==> config.mk <==
export PLATFORM = ihp-sg13g2
export DESIGN_NAME = ex_mem_wb_pipe
export DESIGN_NICKNAME = d
export VERILOG_FILES = /design/src/rtl/ex_pipe_pkg.sv /design/src/rtl/ex_mem_wb_pipe_alu.sv /design/src/rtl/ex_mem_wb_pipe.sv
export SDC_FILE = /design/constraint.sdc
export NUM_CORES = 1
export LEC_CHECK = 0
export BUFFER_PORTS_ARGS = -buffer_cell sg13g2_buf_4
export CAP_MARGIN = 15
export CORE_ASPECT_RATIO = 0.7
export CORE_MARGIN = 24
export CORE_UTILIZATION = 45
export CTS_CLUSTER_SIZE = 6
export DETAILED_ROUTE_END_ITERATION = 12
export PLACE_DENSITY = 0.73
export SLEW_MARGIN = 20
export SYNTH_ARGS = -nofsm -noshare
export SYNTH_HDL_FRONTEND = slang
export SYNTH_SLANG_ARGS = --single-unit
==> constraint.sdc <==
create_clock -name clk -period 3.89 [get_ports clk]
set_input_delay 0.778 -clock clk [delete_from_list [all_inputs] [get_ports clk]]
set_output_delay 0.778 -clock clk [all_outputs]
set_load 0.02 [all_outputs]
==> src/rtl/ex_pipe_pkg.sv <==
// Shared encodings for the execute / memory-writeback back end.
package ex_pipe_pkg;

    typedef enum logic [3:0] {
        ALU_ADD  = 4'd0,
        ALU_SUB  = 4'd1,
        ALU_AND  = 4'd2,
        ALU_OR   = 4'd3,
        ALU_XOR  = 4'd4,
        ALU_SLL  = 4'd5,
        ALU_SRL  = 4'd6,
        ALU_SRA  = 4'd7,
        ALU_SLT  = 4'd8,
        ALU_SLTU = 4'd9
    } alu_op_t;

    typedef enum logic [2:0] {
        BR_NONE = 3'd0,
        BR_EQ   = 3'd1,
        BR_NE   = 3'd2,
        BR_LT   = 3'd3,
        BR_GE   = 3'd4
    } br_t;

endpackage

==> src/rtl/ex_mem_wb_pipe_alu.sv <==
// Combinational ALU plus branch-condition evaluation for the EX stage.
module ex_alu
    import ex_pipe_pkg::*;
#(
    parameter int XLEN = 32
) (
    input  logic [XLEN-1:0] a_i,
    input  logic [XLEN-1:0] b_i,
    input  alu_op_t         op_i,
    input  br_t             br_i,
    output logic [XLEN-1:0] result_o,
    output logic            br_cond_o
);
    localparam int SH_W = $clog2(XLEN);

    logic signed [XLEN-1:0] a_s;
    logic signed [XLEN-1:0] b_s;
    logic [SH_W-1:0]        shamt;

    assign a_s   = a_i;
    assign b_s   = b_i;
    assign shamt = b_i[SH_W-1:0];

    always_comb begin
        result_o = '0;
        case (op_i)
            ALU_ADD:  result_o = a_i + b_i;
            ALU_SUB:  result_o = a_i - b_i;
            ALU_AND:  result_o = a_i & b_i;
            ALU_OR:   result_o = a_i | b_i;
            ALU_XOR:  result_o = a_i ^ b_i;
            ALU_SLL:  result_o = a_i << shamt;
            ALU_SRL:  result_o = a_i >> shamt;
            ALU_SRA:  result_o = a_s >>> shamt;
            ALU_SLT:  result_o = {{(XLEN-1){1'b0}}, (a_s < b_s)};
            ALU_SLTU: result_o = {{(XLEN-1){1'b0}}, (a_i < b_i)};
            default:  result_o = '0;
        endcase
    end

    always_comb begin
        br_cond_o = 1'b0;
        case (br_i)
            BR_EQ:   br_cond_o = (a_i == b_i);
            BR_NE:   br_cond_o = (a_i != b_i);
            BR_LT:   br_cond_o = (a_s < b_s);
            BR_GE:   br_cond_o = !(a_s < b_s);
            default: br_cond_o = 1'b0;
        endcase
    end

endmodule

==> src/rtl/ex_mem_wb_pipe.sv <==
// EX stage with forwarding feeding an EX/MEM register that drives a
// valid/ack data-memory port, register-file writeback and branch resolution.
module ex_mem_wb_pipe
    import ex_pipe_pkg::*;
#(
    parameter int XLEN  = 32,
    parameter int RA_W  = 5,
    parameter int DA_W  = 5,
    parameter int CNT_W = 16
) (
    input  logic             clk,
    input  logic             rst,
    input  logic             id_valid,
    input  logic [RA_W-1:0]  id_rs1,
    input  logic [RA_W-1:0]  id_rs2,
    input  logic [XLEN-1:0]  id_rs1_data,
    input  logic [XLEN-1:0]  id_rs2_data,
    input  logic [RA_W-1:0]  id_rd,
    input  logic [XLEN-1:0]  id_imm,
    input  logic             id_alu_src,
    input  alu_op_t          id_alu_op,
    input  logic             id_reg_write,
    input  logic             id_mem_read,
    input  logic             id_mem_write,
    input  br_t              id_br,
    input  logic [XLEN-1:0]  id_pc,
    input  logic             flush,
    output logic             stall_out,
    output logic             dm_req,
    output logic             dm_we,
    output logic [DA_W-1:0]  dm_addr,
    output logic [XLEN-1:0]  dm_wdata,
    input  logic [XLEN-1:0]  dm_rdata,
    input  logic             dm_ack,
    output logic             wb_en,
    output logic [RA_W-1:0]  wb_rd,
    output logic [XLEN-1:0]  wb_data,
    output logic             br_taken,
    output logic [XLEN-1:0]  br_target,
    output logic [CNT_W-1:0] retired
);
    localparam logic [CNT_W-1:0] CNT_MAX = '1;

    logic            valid_q, valid_d, rw_q, rw_d, mr_q, mr_d, mw_q, mw_d, brc_q, brc_d;
    logic [RA_W-1:0] rd_q, rd_d;
    logic [XLEN-1:0] alu_q, alu_d, sdata_q, sdata_d, tgt_q, tgt_d;
    logic [CNT_W-1:0] retired_q, retired_d;

    logic            mem_op, stall, is_br, fwd_a, fwd_b, br_cond;
    logic [XLEN-1:0] op_a, rs2_fwd, op_b, alu_res;

    // EX/MEM outputs
    assign mem_op    = valid_q && (mr_q || mw_q);
    assign stall     = mem_op && !dm_ack;
    assign stall_out = stall;
    assign dm_req    = mem_op;
    assign dm_we     = mem_op && mw_q;
    assign dm_addr   = alu_q[DA_W+1:2];
    assign dm_wdata  = sdata_q;
    assign wb_en     = valid_q && rw_q && (rd_q != '0) && (!mr_q || dm_ack);
    assign wb_rd     = rd_q;
    assign wb_data   = mr_q ? dm_rdata : alu_q;
    assign br_taken  = valid_q && brc_q;
    assign br_target = tgt_q;
    assign retired   = retired_q;

    // EX: wb_en already folds in valid, reg_write and rd != 0
    assign fwd_a   = wb_en && (rd_q == id_rs1);
    assign fwd_b   = wb_en && (rd_q == id_rs2);
    assign op_a    = fwd_a ? wb_data : id_rs1_data;
    assign rs2_fwd = fwd_b ? wb_data : id_rs2_data;
    assign op_b    = id_alu_src ? id_imm : rs2_fwd;
    assign is_br   = (id_br != BR_NONE);

    ex_alu #(.XLEN(XLEN)) u_alu (
        .a_i       (op_a),
        .b_i       (op_b),
        .op_i      (id_alu_op),
        .br_i      (id_br),
        .result_o  (alu_res),
        .br_cond_o (br_cond)
    );

    always_comb begin
        valid_d   = valid_q;
        rw_d      = rw_q;
        mr_d      = mr_q;
        mw_d      = mw_q;
        brc_d     = brc_q;
        rd_d      = rd_q;
        alu_d     = alu_q;
        sdata_d   = sdata_q;
        tgt_d     = tgt_q;
        retired_d = retired_q;
        if (valid_q && !stall && retired_q != CNT_MAX)
            retired_d = retired_q + CNT_W'(1);
        if (!stall) begin
            rd_d    = id_rd;
            alu_d   = alu_res;
            sdata_d = rs2_fwd;
            tgt_d   = id_pc + id_imm;
            if (flush || br_taken) begin
                valid_d = 1'b0;
                rw_d    = 1'b0;
                mr_d    = 1'b0;
                mw_d    = 1'b0;
                brc_d   = 1'b0;
            end else begin
                // branches are stripped of any writeback or memory side effect
                valid_d = id_valid;
                rw_d    = id_reg_write && !is_br;
                mr_d    = id_mem_read && !is_br;
                mw_d    = id_mem_write && !is_br;
                brc_d   = is_br && br_cond;
            end
        end
    end

    always_ff @(posedge clk or posedge rst) begin
        if (rst) begin
            valid_q   <= 1'b0;
            rw_q      <= 1'b0;
            mr_q      <= 1'b0;
            mw_q      <= 1'b0;
            brc_q     <= 1'b0;
            rd_q      <= '0;
            alu_q     <= '0;
            sdata_q   <= '0;
            tgt_q     <= '0;
            retired_q <= '0;
        end else begin
            valid_q   <= valid_d;
            rw_q      <= rw_d;
            mr_q      <= mr_d;
            mw_q      <= mw_d;
            brc_q     <= brc_d;
            rd_q      <= rd_d;
            alu_q     <= alu_d;
            sdata_q   <= sdata_d;
            tgt_q     <= tgt_d;
            retired_q <= retired_d;
        end
    end

endmodule
-- After elaboration in Yosys (flattened, before gate mapping)
Index checks and enable logic that the tools add are counted.
- register bits after elaboration: 122
- bits of input ports: 191
- output and inout port bits: 127
- word-level logic and storage cells: 77
- add/subtract/negate cells: 4
- magnitude comparators: 2
- eq/ne operators: 18
- shift-type cells: 3
- muxes and demuxes: 11
- bitwise logic cells: 3
- reduce and logical (&&, ||, !) cells: 26
- operators by type and width (cell ; number):
    $pmux 32 s10 ; 1
    $mux 32 ; 4
    $add 32x32->32 ; 2
    $lt 32x32->1 ; 2
    $and 32x32->32 ; 1
    $eq 32x32->1 ; 1
    $ne 32x32->1 ; 1
    $or 32x32->32 ; 1
    $shl 32x5->32 ; 1
    $shr 32x5->32 ; 1
    $sshr 32x5->32 ; 1
    $sub 32x32->32 ; 1
    $xor 32x32->32 ; 1
    $add 16x1->16 const B ; 1
    $eq 4x3->1 const B ; 4
    $ne 16x16->1 const B ; 1
    $logic_and 1x1->1 ; 15
    $eq 5x5->1 ; 2
    $eq 4x2->1 const B ; 2
    $eq 4x4->1 const B ; 2
    $eq 3x2->1 const B ; 2
    $logic_not 1->1 ; 5
    $mux 1 ; 5
    $reduce_bool 5->1 ; 1
    other kinds (7) ; 9

-- Longest topological paths before layout
Gate-level depths: netlist (run 1).
- depth in word-level cells: 11
- mapped depth: 30
- depth with buffers taken out: 19

-- Cells and area by module
From an unflattened synthesis (run 1), not the netlist that was laid out.
- cells, all modules: 2329
- area, all modules: 29793.1 um^2
- modules (own cells, without submodules) (module ; instances ; cells each ; area an instance (um^2) ; sequential area each (um^2)):
    ex_alu ; 1 ; 1492 ; 15082.2 ; 0.0
    ex_mem_wb_pipe ; 1 ; 837 ; 14711.0 ; 5976.6

-- Least setup slack after synthesis (run 1)
OpenSTA, ideal clock, no wires.
- path kind: input port to flip-flop
- start point: input port dm_ack
- end point: register alu_q[28]
- setup time: 0.117 ns
- arrival: 3.543 ns
- required time: 3.773 ns
- slack: 0.230 ns
- stages: 27
- buffers on the path: 8
- cells stage by stage: inv_2 -> a221oi_1 -> buf_8 -> nand3_1 -> buf_4 -> buf_16 -> buf_16 -> a221oi_1 -> buf_2 -> nor2_2 -> nor4_1 -> nor4_2 -> buf_4 -> a221oi_1 -> buf_2 -> a22oi_1 -> nor2_2 -> a221oi_1 -> or4_1 -> buf_2 -> nand2_1 -> nand2_1 -> xnor2_1 -> a221oi_1 -> nand2b_1 -> mux2_1 -> and2_1
- longest elaborated chain between the ends: 7
- elaborated cells on any way between the ends: 18
- those cells by class: 2 x add/sub; 3 x shift; 4 x mux; 3 x bitwise; 6 x reduce/logical
- ends and longest elaborated chain (what ; line ; source):
    from (decl) ; ex_mem_wb_pipe.sv:34 ; input logic dm_ack,
    $logic_or 1x1->1 (*) ; ex_mem_wb_pipe.sv:60 ; assign wb_en = valid_q && rw_q && (rd_q != '0) && (!mr_q || dm_ack);
    $logic_and 1x1->1 (*) ; ex_mem_wb_pipe.sv:60 ;
    net wb_en ; ex_mem_wb_pipe.sv:35 ; output logic wb_en,
    $logic_and 1x1->1 ; ex_mem_wb_pipe.sv:69 ; assign fwd_b = wb_en && (rd_q == id_rs2);
    $mux 32 ; ex_mem_wb_pipe.sv:71 ; assign rs2_fwd = fwd_b ? wb_data : id_rs2_data;
    $mux 32 ; ex_mem_wb_pipe.sv:72 ; assign op_b = id_alu_src ? id_imm : rs2_fwd;
    $sub 32x32->32 (tied with other cells) ; ex_mem_wb_pipe_alu.sv:28 ; ALU_SUB: result_o = a_i - b_i;
    $pmux 32 s10 (*) ; ex_mem_wb_pipe_alu.sv:26 ; case (op_i)
    to (signal assigned) ; ex_mem_wb_pipe.sv:138 ; alu_q <= alu_d;
    to (decl) ; ex_mem_wb_pipe.sv:46 ; logic [XLEN-1:0] alu_q, alu_d, sdata_q, sdata_d, tgt_q, tgt_d;
The timed path passes the listed nets; every way through them passes the cells marked *.
A chain may end at the register's enable or synchronous reset.

-- Final worst setup path (run 1)
- start point: input port id_rs1[1]
- end point: register alu_q[30]
- longest elaborated chain between the ends: 5
- elaborated cells on any way between the ends: 12
- those cells by class: 2 x add/sub; 1 x eq/ne; 3 x shift; 2 x mux; 3 x bitwise; 1 x reduce/logical
- ends and longest elaborated chain (what ; line ; source):
    from (decl) ; ex_mem_wb_pipe.sv:14 ; input logic [RA_W-1:0] id_rs1,
    $eq 5x5->1 (*) ; ex_mem_wb_pipe.sv:68 ; assign fwd_a = wb_en && (rd_q == id_rs1);
    $logic_and 1x1->1 (*) ; ex_mem_wb_pipe.sv:68 ;
    $mux 32 (*) ; ex_mem_wb_pipe.sv:70 ; assign op_a = fwd_a ? wb_data : id_rs1_data;
    $sub 32x32->32 (tied with other cells) ; ex_mem_wb_pipe_alu.sv:28 ;
    $pmux 32 s10 (*) ; ex_mem_wb_pipe_alu.sv:26 ;
Mark *: on every way between the ends. The rest lies on a longest branch, timed or not.

==> out/results.tsv, run 1 <==
stage	metric	value	unit
run_status	outcome	complete, but fails checks	
timing	Worst Clk Skew	0.01838	ns
floorplanning	Die H	262.4	um
power_and_ir_drop	total power	6.336	mW
logic_synthesis	Synth area leaders	dfrbpq_1, mux2_1, o21ai_1	
worst_setup_path	WS Path Type	in2reg	
job	Max Cap Violations	0	
final_layout	Final Non-Filler Cells	3028	
run_status	failing checks	max-fanout violations, negative setup slack	
placement	IO Port Bufs	317	
clocking	CTS max path bufs	3	
logic_synthesis	xor and xnor fraction of the mapped netlist area	0.07615	
logic_synthesis	synthesized flop and latch total	122	
clocking	latest clock arrival within the worst-skew pair	0.30	ns
logic_synthesis	Post-synth top flop	dfrbpq_1	
floorplanning	I/O Pins	318	
timing	Pins Over Slew Limit	0	
drt	iteration-0 DRC count of the detailed router	1759	
drt	DR DRC count	0	
placement	Post-Place Cells	2948	
timing	max-fanout violation count	1	
drt	vias per cell	6.788	
floorplanning	Die X	354.3	um
logic_synthesis	top-count cell post-synth	o21ai_1	
final_layout	Post-Route Utilization	0.5787	
worst_setup_path	Worst EP required	4.06	ns
global_route	largest net degree at the start of global routing	17	
global_route	GR Util Metal3	0.2565	
placement	dpl hpwl	88.02	mm
worst_setup_path	CP Capture Type	flip-flop	
worst_setup_path	startpoint class of the critical path	input pin	
drt	WL/cell	34.09	um
drt	Routed WL	103.2	mm
drt	Final ANT Viol Nets	0	
final_layout	final instance area	37520	sq um
clocking	CTS tree	done	
timing	Worst Tran Pin Value	0.4615	ns
timing	max frequency	256.3	MHz
drt	via count	20550	
timing	setup TNS	-0.01833	ns
timing	Worst slew margin	0.8159	
logic_synthesis	simple-gate share of the synthesized area	0.2636	
clocking	Clock Pin Slew Worst Setup and Hold Paths	0.02	ns
global_route	Metal4 GRT Util	0.009537	
floorplanning	# rows	56	
logic_synthesis	Cell Area, Synth	29550	sq um
drt	drt pass-1 iters	7	
logic_synthesis	most frequent cells after synthesis	o21ai_1, nand2_1, buf_1	
logic_synthesis	Syn Nets	2689	
global_route	grt total ovfl	0	
logic_synthesis	Cells after Synth	2498	
clocking	Num Clock Sinks	122	
logic_synthesis	Seq/Total Area, Yosys	0.2023	
placement	Final GP Congestion	0.6478	
final_layout	share of layout cells above drive strength 1	0.1539	
worst_setup_path	CP max FO	8	
global_route	first-pass GRT wire length	149.5	mm
logic_synthesis	largest family of logic cells by synthesized area	simple AND/OR/NAND/NOR gates	
power_and_ir_drop	PwrDens	168.9	nW/um^2
global_route	layer with the highest usage	Metal2	
floorplanning	die area	92960	sq um
logic_synthesis	area leader, netlist	dfrbpq_1	
timing	post-route setup slack	-0.01188	ns
placement	DP Area	34880	sq um
floorplanning	Initial Util	0.4558	
logic_synthesis	Avg Inst Size Synth	11.83	sq um
timing	final hold violation count	0	
global_route	grt Metal2 use	0.2930	
logic_synthesis	post-synth top area share	0.2023	
floorplanning	tap cells	0	
clocking	Inserted Clock Buffers	49	
global_route	vias in the first global route	19980	
floorplanning	Core Box Area	64820	sq um
clocking	H-tree lvl count	5	
timing	Finish-stage setup viols	2	
power_and_ir_drop	Max VDD drop	0.008794	V
logic_synthesis	post-synthesis compound-gate area fraction	0.2448	
final_layout	Area Overhead vs Synth	26.97	%
worst_setup_path	Worst EP arrival	4.08	ns
timing	RSZ-0062 raised after global routing	true	
logic_synthesis	Netlist cell types	36	
global_route	antenna violations before repair	0	
logic_synthesis	synth warn	1	
min_path	Hold Crit Class	reg2reg	
clocking	CTS Hold Buffers Added	0	
timing	Final Cycle Share	1.003	
clocking	CTS root buffer	buf_16	
logic_synthesis	mux contribution to synthesized area	0.09611	
global_route	GRT Util Overall	0.1401	
final_layout	Ant. Diodes	0	
final_layout	Nets	3215	
timing	minimum clock period after layout	3.902	ns
power_and_ir_drop	Leak Pwr	1975	nW
## through the flow
stage | hold slack, ns | setup slack (ns)
floorplan | 0.2668 | 0.2296
global placement | 0.2762 | -0.2610
detailed placement | 0.2817 | -0.3099
CTS | 0.2873 | 0.01330
global route | 0.3046 | -0.05381
finish | 0.2845 | -0.01188
## state kept, by name, summed over array words and instances (netlist names), 5 cells and up
name / flops
alu_q: 32
br_target: 32
dm_wdata: 32
retired: 16
wb_rd: 5
## layer usage
layer / vias up / routed length, um
Metal2: 9496 / 41620
Metal1: 9663 / -
Metal4: 115 / 8230
Metal3: 1279 / 51770
Metal5: - / 1601
## cell families (layout without fill, tap and decap cells)
logic type                after synthesis  count (layout)
DFF                                   122             122
muxes                                 151             151
buffers and inverters                 437             967
AOI/OAI and AO/OA                     712             712
and+or+nand+nor                       921             921
xor gates and xnor gates              155             155
## critical path, stage by stage
cell and delay [ns]:
buf_4 0.06, xor2_1 0.10, nor3_1 0.17, nand4_1 0.21, buf_8 0.14, buf_8 0.08
mux2_2 0.16, a22oi_1 0.10, o21ai_1 0.14, a221oi_1 0.11, buf_2 0.12, o21ai_1 0.13
a21o_1 0.15, a22oi_1 0.14, or2_1 0.16, a22oi_1 0.14, buf_8 0.12, or4_1 0.10
nand4_1 0.17, a22oi_1 0.14, buf_2 0.13, o21ai_1 0.09, buf_1 0.09, a221oi_1 0.22
o21ai_1 0.10
## repair_timing
| action | 4_1_cts | 5_1_grt |
|---|---|---|
| setup buffers | 0 | 25 |
| gates resized for setup | 0 | 22 |
| setup endpoints to repair | 0 | 15 |
| endpoints found under the hold margin | 0 | 0 |
## layout by cell type, fill, tap and decap left out, types with 10 or more instances in the layout
cell type,n
mux2_1,142
nand4_1,27
nand2b_1,37
a221oi_1,76
nor4_1,13
buf_16,52
and4_1,11
and2_1,84
inv_1,108
xor2_1,55
a21oi_2,15
nand2_1,267
nor2_1,243
buf_4,323
nand3_1,58
xnor2_1,100
buf_2,41
buf_1,434
or2_1,39
a22oi_1,49
o21ai_1,270
dfrbpq_1,122
or3_1,10
nor2b_1,38
nor3_1,55
a21oi_1,248
a21o_1,53
## power by group
group / switching [mW] / internal (mW)
Clock: 0.644 / 1.83
Combinational: 1.10 / 0.804
Sequential: 0.0737 / 1.89
## final timing paths
path	from	to	slack [ns]	cells after the start
worst max register to register	rw_q	alu_q[30]	0.21	25
min in group asynchronous	rst	br_target[15]	0.84	2
worst min-delay path	br_target[23]	br_target[23]	0.28	2
worst min register to register	br_target[23]	br_target[23]	0.28	2
max in group asynchronous	rst	br_target[28]	2.05	6
worst max-delay path	id_rs1[1]	alu_q[30]	-0.01	25
## final cells by class
type                            instances  area [sq um]
Sequential cell                       122          5977
Clock buffer                           49          2223
Inverter                              103         573.4
Timing Repair Buffer                  809          8535
Multi-Input combinational cell       1939         20180
Fill cell                            3641         27310
Clock inverter                          6         32.66
No activity file was read; power rests on OpenSTA's default activity.
==> inputs of run 2 (changes only) <==
--- a/config.mk
+++ b/config.mk
@@ -13,6 +13,7 @@
 export CTS_CLUSTER_SIZE = 6
 export DETAILED_ROUTE_END_ITERATION = 12
 export PLACE_DENSITY = 0.73
+export RECOVER_POWER = 50
 export SLEW_MARGIN = 20
 export SYNTH_ARGS = -nofsm -noshare
 export SYNTH_HDL_FRONTEND = slang
==> out/results.tsv, run 2 (synthesis gave the netlist of run 1 again) <==
stage	metric	value	unit	change
timing	Worst Clk Skew	0.01764	ns	-0.0007413 ns
timing	max-fanout violation count	1		unchanged
floorplanning	die area	92960	sq um	unchanged
worst_setup_path	Worst EP required	4.07	ns	about the same
worst_setup_path	WS Path Type	in2reg		
global_route	antenna violations before repair	0		unchanged
timing	Pins Over Slew Limit	0		unchanged
floorplanning	Die X	354.3	um	unchanged
worst_setup_path	Worst EP arrival	4.10	ns	+0.02 ns
floorplanning	# rows	56		unchanged
power_and_ir_drop	PwrDens	169.7	nW/um^2	+0.48%
timing	final hold violation count	0		unchanged
final_layout	Layout fillers	3709		+1.9%
final_layout	Ant. Diodes	0		unchanged
floorplanning	tap cells	0		unchanged
clocking	H-tree lvl count	5		unchanged
timing	max frequency	254.6	MHz	-0.67%
timing	worst hold slack	0.2800	ns	-0.004502 ns
drt	vias per cell	6.815		+0.40%
final_layout	Final Non-Filler Cells	3028		unchanged
timing	RSZ-0062 raised after global routing	true		
timing	Finish-stage setup viols	3		+1
global_route	grt total ovfl	0		unchanged
worst_setup_path	R2R Setup Slk	0.18	ns	-0.03 ns
clocking	Num Clock Sinks	122		unchanged
clocking	latest clock arrival within the worst-skew pair	0.30	ns	about the same
job	Max Cap Violations	0		unchanged
drt	via count	20640		+0.40%
timing	post-route setup slack	-0.03825	ns	-0.02636 ns
clocking	CTS max path bufs	3		unchanged
run_status	failing checks	max-fanout violations, negative setup slack		
timing	Worst slew margin	0.8289		+0.01297
clocking	CTS tree	done		
drt	Final ANT Viol Nets	0		unchanged
timing	Worst Tran Pin Value	0.4290	ns	-0.03252 ns
placement	Post-Place Cells	2948		unchanged
global_route	first-pass GRT wire length	149.5	mm	unchanged
worst_setup_path	startpoint class of the critical path	input pin		
run_status	outcome	complete, but fails checks		
drt	Routed WL	103.3	mm	about the same
clocking	CTS root buffer	buf_16		
final_layout	Area Overhead vs Synth	24.75	%	
timing	Final Cycle Share	1.010		+0.006777
global_route	GRT Util Overall	0.1401		unchanged
floorplanning	Die H	262.4	um	unchanged
placement	dpl hpwl	88.02	mm	unchanged
floorplanning	I/O Pins	318		unchanged
clocking	Clock Pin Slew Worst Setup and Hold Paths	0.02	ns	about the same
global_route	vias in the first global route	19980		unchanged
worst_setup_path	CP max FO	8		unchanged
placement	Final GP Congestion	0.6478		unchanged
min_path	Hold Crit Class	reg2reg		
drt	WL/cell	34.11	um	about the same
clocking	Inserted Clock Buffers	49		unchanged
final_layout	Post-Route Utilization	0.5686		-0.01010
drt	iteration-0 DRC count of the detailed router	1742		-0.97%
global_route	largest net degree at the start of global routing	17		unchanged
floorplanning	Initial Util	0.4558		unchanged
floorplanning	Core Box Area	64820	sq um	unchanged
timing	minimum clock period after layout	3.928	ns	+0.02636 ns
final_layout	Nets	3215		unchanged
final_layout	commonest non-fill, non-tap cell in the layout	buf_1		
drt	drt pass-1 iters	5		-2
final_layout	commonest cells after routing, fill and taps aside	buf_1, o21ai_1, nand2_1		
drt	DR DRC count	0		unchanged
power_and_ir_drop	Leak Pwr	1993	nW	+0.93%
worst_setup_path	CP Capture Type	flip-flop		
placement	IO Port Bufs	317		unchanged
power_and_ir_drop	Max VDD drop	0.01187	V	+35%
final_layout	share of layout cells above drive strength 1	0.1235		-0.03038
-- run 2: changes by cell type in the layout (fill, tap and decap cells not counted), sizes merged --
cell,delta
buf,-1
dlygate4sd2,+1
-- run 2: worst paths after layout --
path	startpoint	to	cells past startpoint
worst max-delay path	id_rs1[1]	alu_q[30]	25
worst min-delay path	br_target[7]	br_target[7]	2
worst max register to register	mr_q	alu_q[0]	25
worst min register to register	br_target[7]	br_target[7]	2
max in group asynchronous	rst	br_target[28]	6
min in group asynchronous	rst	br_target[15]	2
-- run 2: cell type report --
| class | count | area, sq um | share of cell area |
|---|---|---|---|
| Clock buffer | 49 | 2223 | 0.06030 |
| Sequential cell | 122 | 5977 | 0.1621 |
| Inverter | 103 | 573.4 | 0.01555 |
| Timing Repair Buffer | 809 | 7880 | 0.2138 |
| Multi-Input combinational cell | 1939 | 20180 | 0.5474 |
| Clock inverter | 6 | 32.66 | 0.0008860 |
-- run 2: power by group --
| group | total (mW) | switching [mW] | internal [mW] |
|---|---|---|---|
| registers | 1.96 | 0.0671 | 1.89 |
| logic | 1.82 | 1.10 | 0.727 |
| clock network | 2.48 | 0.648 | 1.83 |
-- run 2: critical path, cell delays in order --
cell and delay (ns):
buf_4 0.06, xor2_1 0.10, nor3_1 0.16, nand4_1 0.21
buf_8 0.14, buf_8 0.08, mux2_2 0.16, a22oi_1 0.11
o21ai_1 0.15, a221oi_1 0.11, buf_2 0.12, o21ai_1 0.13
a21o_1 0.16, a22oi_1 0.14, or2_1 0.17, a22oi_1 0.15
buf_8 0.12, or4_1 0.10, nand4_1 0.17, a22oi_1 0.14
buf_2 0.13, o21ai_1 0.09, buf_1 0.09, a221oi_1 0.22
o21ai_1 0.10
-- run 2: through the flow --
step	total power [mW]	instance area (sq um)	setup TNS (ns)	worst slack [ns]
6_report	6.255	36860	-0.08325	-0.03825
4_1_cts	6.269	37140	0	0.01330
5_1_grt	6.466	36860	-0.1931	-0.05381
2_1_floorplan	3.066	29550	0	0.2296
3_5_place_dp	3.788	34880	-3.449	-0.3099
3_3_place_gp	3.747	34880	-1.449	-0.2610
-- run 2: repair_timing --
action / CTS / global route
gates resized for setup: 0 / 22
hold buffers: 0 / 0
setup endpoints to repair: 0 / 15
setup buffers: 0 / 25
-- run 2: routing by layer --
layer | GRT usage | vias to the layer above | wire, um
Metal1 | - | 9659 | -
Metal2 | 0.2930 | 9555 | 41800
Metal3 | 0.2565 | 1308 | 51790
Metal4 | 0.009537 | 114 | 7987
Metal5 | 0.004549 | - | 1716
==> inputs of run 3 (changes only) <==
--- a/config.mk
+++ b/config.mk
@@ -9,10 +9,10 @@
 export CAP_MARGIN = 15
 export CORE_ASPECT_RATIO = 0.7
 export CORE_MARGIN = 24
-export CORE_UTILIZATION = 45
+export CORE_UTILIZATION = 50
 export CTS_CLUSTER_SIZE = 6
 export DETAILED_ROUTE_END_ITERATION = 12
-export PLACE_DENSITY = 0.73
+export PLACE_DENSITY = 0.79
 export RECOVER_POWER = 50
 export SLEW_MARGIN = 20
 export SYNTH_ARGS = -nofsm -noshare
==> out/results.tsv, run 3 (synthesis gave the netlist of run 1 again) <==
stage	metric	value	unit	change
floorplanning	die area	85110	sq um	-8.4%
worst_setup_path	Worst path max stage delay	0.26	ns	+0.04 ns
timing	max frequency	252.5	MHz	-0.81%
clocking	Num Clock Sinks	122		unchanged
clocking	Clock Pin Slew Worst Setup and Hold Paths	0.02	ns	about the same
placement	dpl hpwl	87.72	mm	-0.35%
worst_setup_path	WS Path Type	in2reg		
placement	Final GP Congestion	0.6603		+1.9%
clocking	H-tree lvl count	5		unchanged
clocking	Inserted Clock Buffers	49		unchanged
worst_setup_path	delay-heaviest family, CP	compound AO/OA/AOI/OAI gates		
drt	DR DRC count	0		unchanged
drt	Routed WL	105.1	mm	+1.7%
timing	Finish-stage setup viols	7		+4
final_layout	commonest non-fill, non-tap cell in the layout	buf_1		
drt	Final ANT Viol Nets	0		unchanged
final_layout	Layout fillers	2995		-19%
worst_setup_path	R2R Setup Slk	0.12	ns	-0.06 ns
worst_setup_path	R2R Path End	alu_q[24]		
drt	WL/cell	34.17	um	+0.17%
timing	setup TNS	-0.1674	ns	-0.08414 ns
timing	final hold violation count	0		unchanged
timing	Final Cycle Share	1.018		+0.008259
power_and_ir_drop	PwrDens	169.2	nW/um^2	-0.32%
global_route	grt total ovfl	0		unchanged
run_status	outcome	complete, but fails checks		
floorplanning	I/O Pins	318		unchanged
drt	vias per cell	6.977		+2.4%
floorplanning	Core Box Area	58180	sq um	-10%
drt	drt pass-1 iters	5		unchanged
power_and_ir_drop	Max VDD drop	0.004654	V	-61%
worst_setup_path	CP max FO	8		unchanged
worst_setup_path	CP Capture Type	flip-flop		
timing	Worst Clk Skew	0.01705	ns	-0.0005965 ns
floorplanning	# rows	53		-5.4%
worst_setup_path	startpoint class of the critical path	input pin		
clocking	latest clock arrival within the worst-skew pair	0.30	ns	about the same
floorplanning	Initial Util	0.5079		+0.05207
timing	post-route setup slack	-0.07038	ns	-0.03213 ns
timing	Worst Tran Pin Value	0.5249	ns	+0.09592 ns
timing	Worst slew margin	0.7907		-0.03826
drt	via count	21450		+4.0%
job	Max Cap Violations	0		unchanged
worst_setup_path	Critical Path End	alu_q[24]		
final_layout	share of layout cells above drive strength 1	0.1233		-0.0002618
placement	IO Port Bufs	317		unchanged
clocking	CTS root buffer	buf_16		
drt	iteration-0 DRC count of the detailed router	2284		+31%
timing	minimum clock period after layout	3.960	ns	+0.03213 ns
timing	RSZ-0062 raised after global routing	true		
worst_setup_path	CP dominant cell by count	buf_1		
final_layout	Nets	3262		+1.5%
worst_setup_path	CP max stage cell	a221oi_1		
timing	Pins Over Slew Limit	0		unchanged
floorplanning	Die H	251.4	um	-4.2%
run_status	failing checks	max-fanout violations, negative setup slack		
global_route	largest net degree at the start of global routing	17		unchanged
power_and_ir_drop	Leak Pwr	1602	nW	-20%
final_layout	commonest cells after routing, fill and taps aside	buf_1, o21ai_1, nand2_1		
floorplanning	tap cells	0		unchanged
clocking	CTS max path bufs	3		unchanged
worst_setup_path	Worst EP required	4.06	ns	about the same
global_route	antenna violations before repair	0		unchanged
worst_setup_path	Worst EP arrival	4.13	ns	+0.03 ns
final_layout	Ant. Diodes	0		unchanged
clocking	CTS tree	done		
worst_setup_path	R2R cell count	26		+4.0%
final_layout	Area Overhead vs Synth	25.65	%	
timing	max-fanout violation count	1		unchanged
global_route	GRT Util Overall	0.1542		+0.01405
global_route	first-pass GRT wire length	150.4	mm	+0.59%
floorplanning	Die X	338.6	um	-4.4%
min_path	Hold Crit Class	reg2reg		
worst_setup_path	FF-to-FF Start	mr_q		
final_layout	Post-Route Utilization	0.6381		+0.06951
worst_setup_path	Crit path depth	30		+20%
worst_setup_path	Worst Path Buf+Inv	13		+6
global_route	vias in the first global route	20080		+0.50%
worst_setup_path	Critical Path Start	dm_ack		
==> run 3: cell types whose count changed in the layout (fill, tap and decap cells not counted), sizes merged <==
cell,change
buf,+47
==> run 3: worst min path at each step <==
stage | startpoint | end | slack [ns] | depth (start not counted)
global placement | br_target[15] | br_target[15] | 0.28 | 2
detailed placement | br_target[17] | br_target[17] | 0.28 | 2
finish | br_target[17] | br_target[17] | 0.28 | 2
global route | br_target[18] | br_target[18] | 0.31 | 2
CTS | br_target[17] | br_target[17] | 0.29 | 2
floorplan | alu_q[7] | alu_q[7] | 0.27 | 2
==> run 3: power breakdown <==
part	total (mW)	internal, mW	switching, mW
Clock	2.45	1.83	0.621
Sequential	1.96	1.89	0.0719
Combinational	1.87	0.749	1.12
Total	6.28	4.46	1.82
==> run 3: worst reg2reg max path, stage by stage, from the launching register on <==
cell and delay, ns:
dfrbpq_1 0.31, buf_1 0.30, buf_1 0.20, o21ai_1 0.22
mux2_1 0.18, buf_1 0.09, a21oi_2 0.10, nand4_1 0.16
a221oi_1 0.25, o21ai_1 0.14, a21o_1 0.14, a22oi_1 0.13
or2_1 0.15, a22oi_1 0.12, buf_1 0.09, buf_1 0.07
buf_1 0.07, buf_1 0.08, buf_1 0.08, buf_1 0.06
buf_1 0.06, or2_1 0.14, a21o_1 0.13, o21ai_1 0.05
xnor2_1 0.08, a221oi_1 0.17, a21oi_1 0.06
==> run 3: area by class of cell <==
| class | instances | area (sq um) | share of cell area |
|---|---|---|---|
| clock buffers | 49 | 2223 | 0.05987 |
| clock inverters | 6 | 32.66 | 0.0008797 |
| inverters | 103 | 573.4 | 0.01544 |
| multi-input cells | 1939 | 20150 | 0.5428 |
| flip-flops and latches | 122 | 5977 | 0.1610 |
| repair buffers | 856 | 8170 | 0.2201 |
==> run 3: per-stage QoR <==
step / total power [mW] / cell area (sq um) / setup WS, ns / hold slack, ns / std cells
6_report: 6.280 / 37130 / -0.07038 / 0.2797 / 3075
5_1_grt: 6.469 / 37130 / -0.1617 / 0.3057 / 3075
4_1_cts: 6.266 / 37320 / 0.05150 / 0.2853 / 3041
3_5_place_dp: 3.809 / 35070 / -0.2292 / 0.2798 / 2986
3_3_place_gp: 3.756 / 35070 / -0.1020 / 0.2752 / 2986
2_1_floorplan: 3.066 / 29550 / 0.2296 / 0.2668 / 2498
==> run 3: per-layer routing <==
metal | up-vias | wire length [um] | global-route usage
Metal2 | 9926 | 41980 | 0.3332
Metal5 | - | 1499 | 0.004042
Metal4 | 144 | 10330 | 0.01207
Metal1 | 9745 | - | -
Metal3 | 1639 | 51260 | 0.2739
==> run 3: repair_timing <==
action / 4_1_cts / 5_1_grt
gates resized for setup: 0 / 22
setup buffers: 0 / 34
endpoints found under the setup margin: 0 / 17
hold buffers: 0 / 0
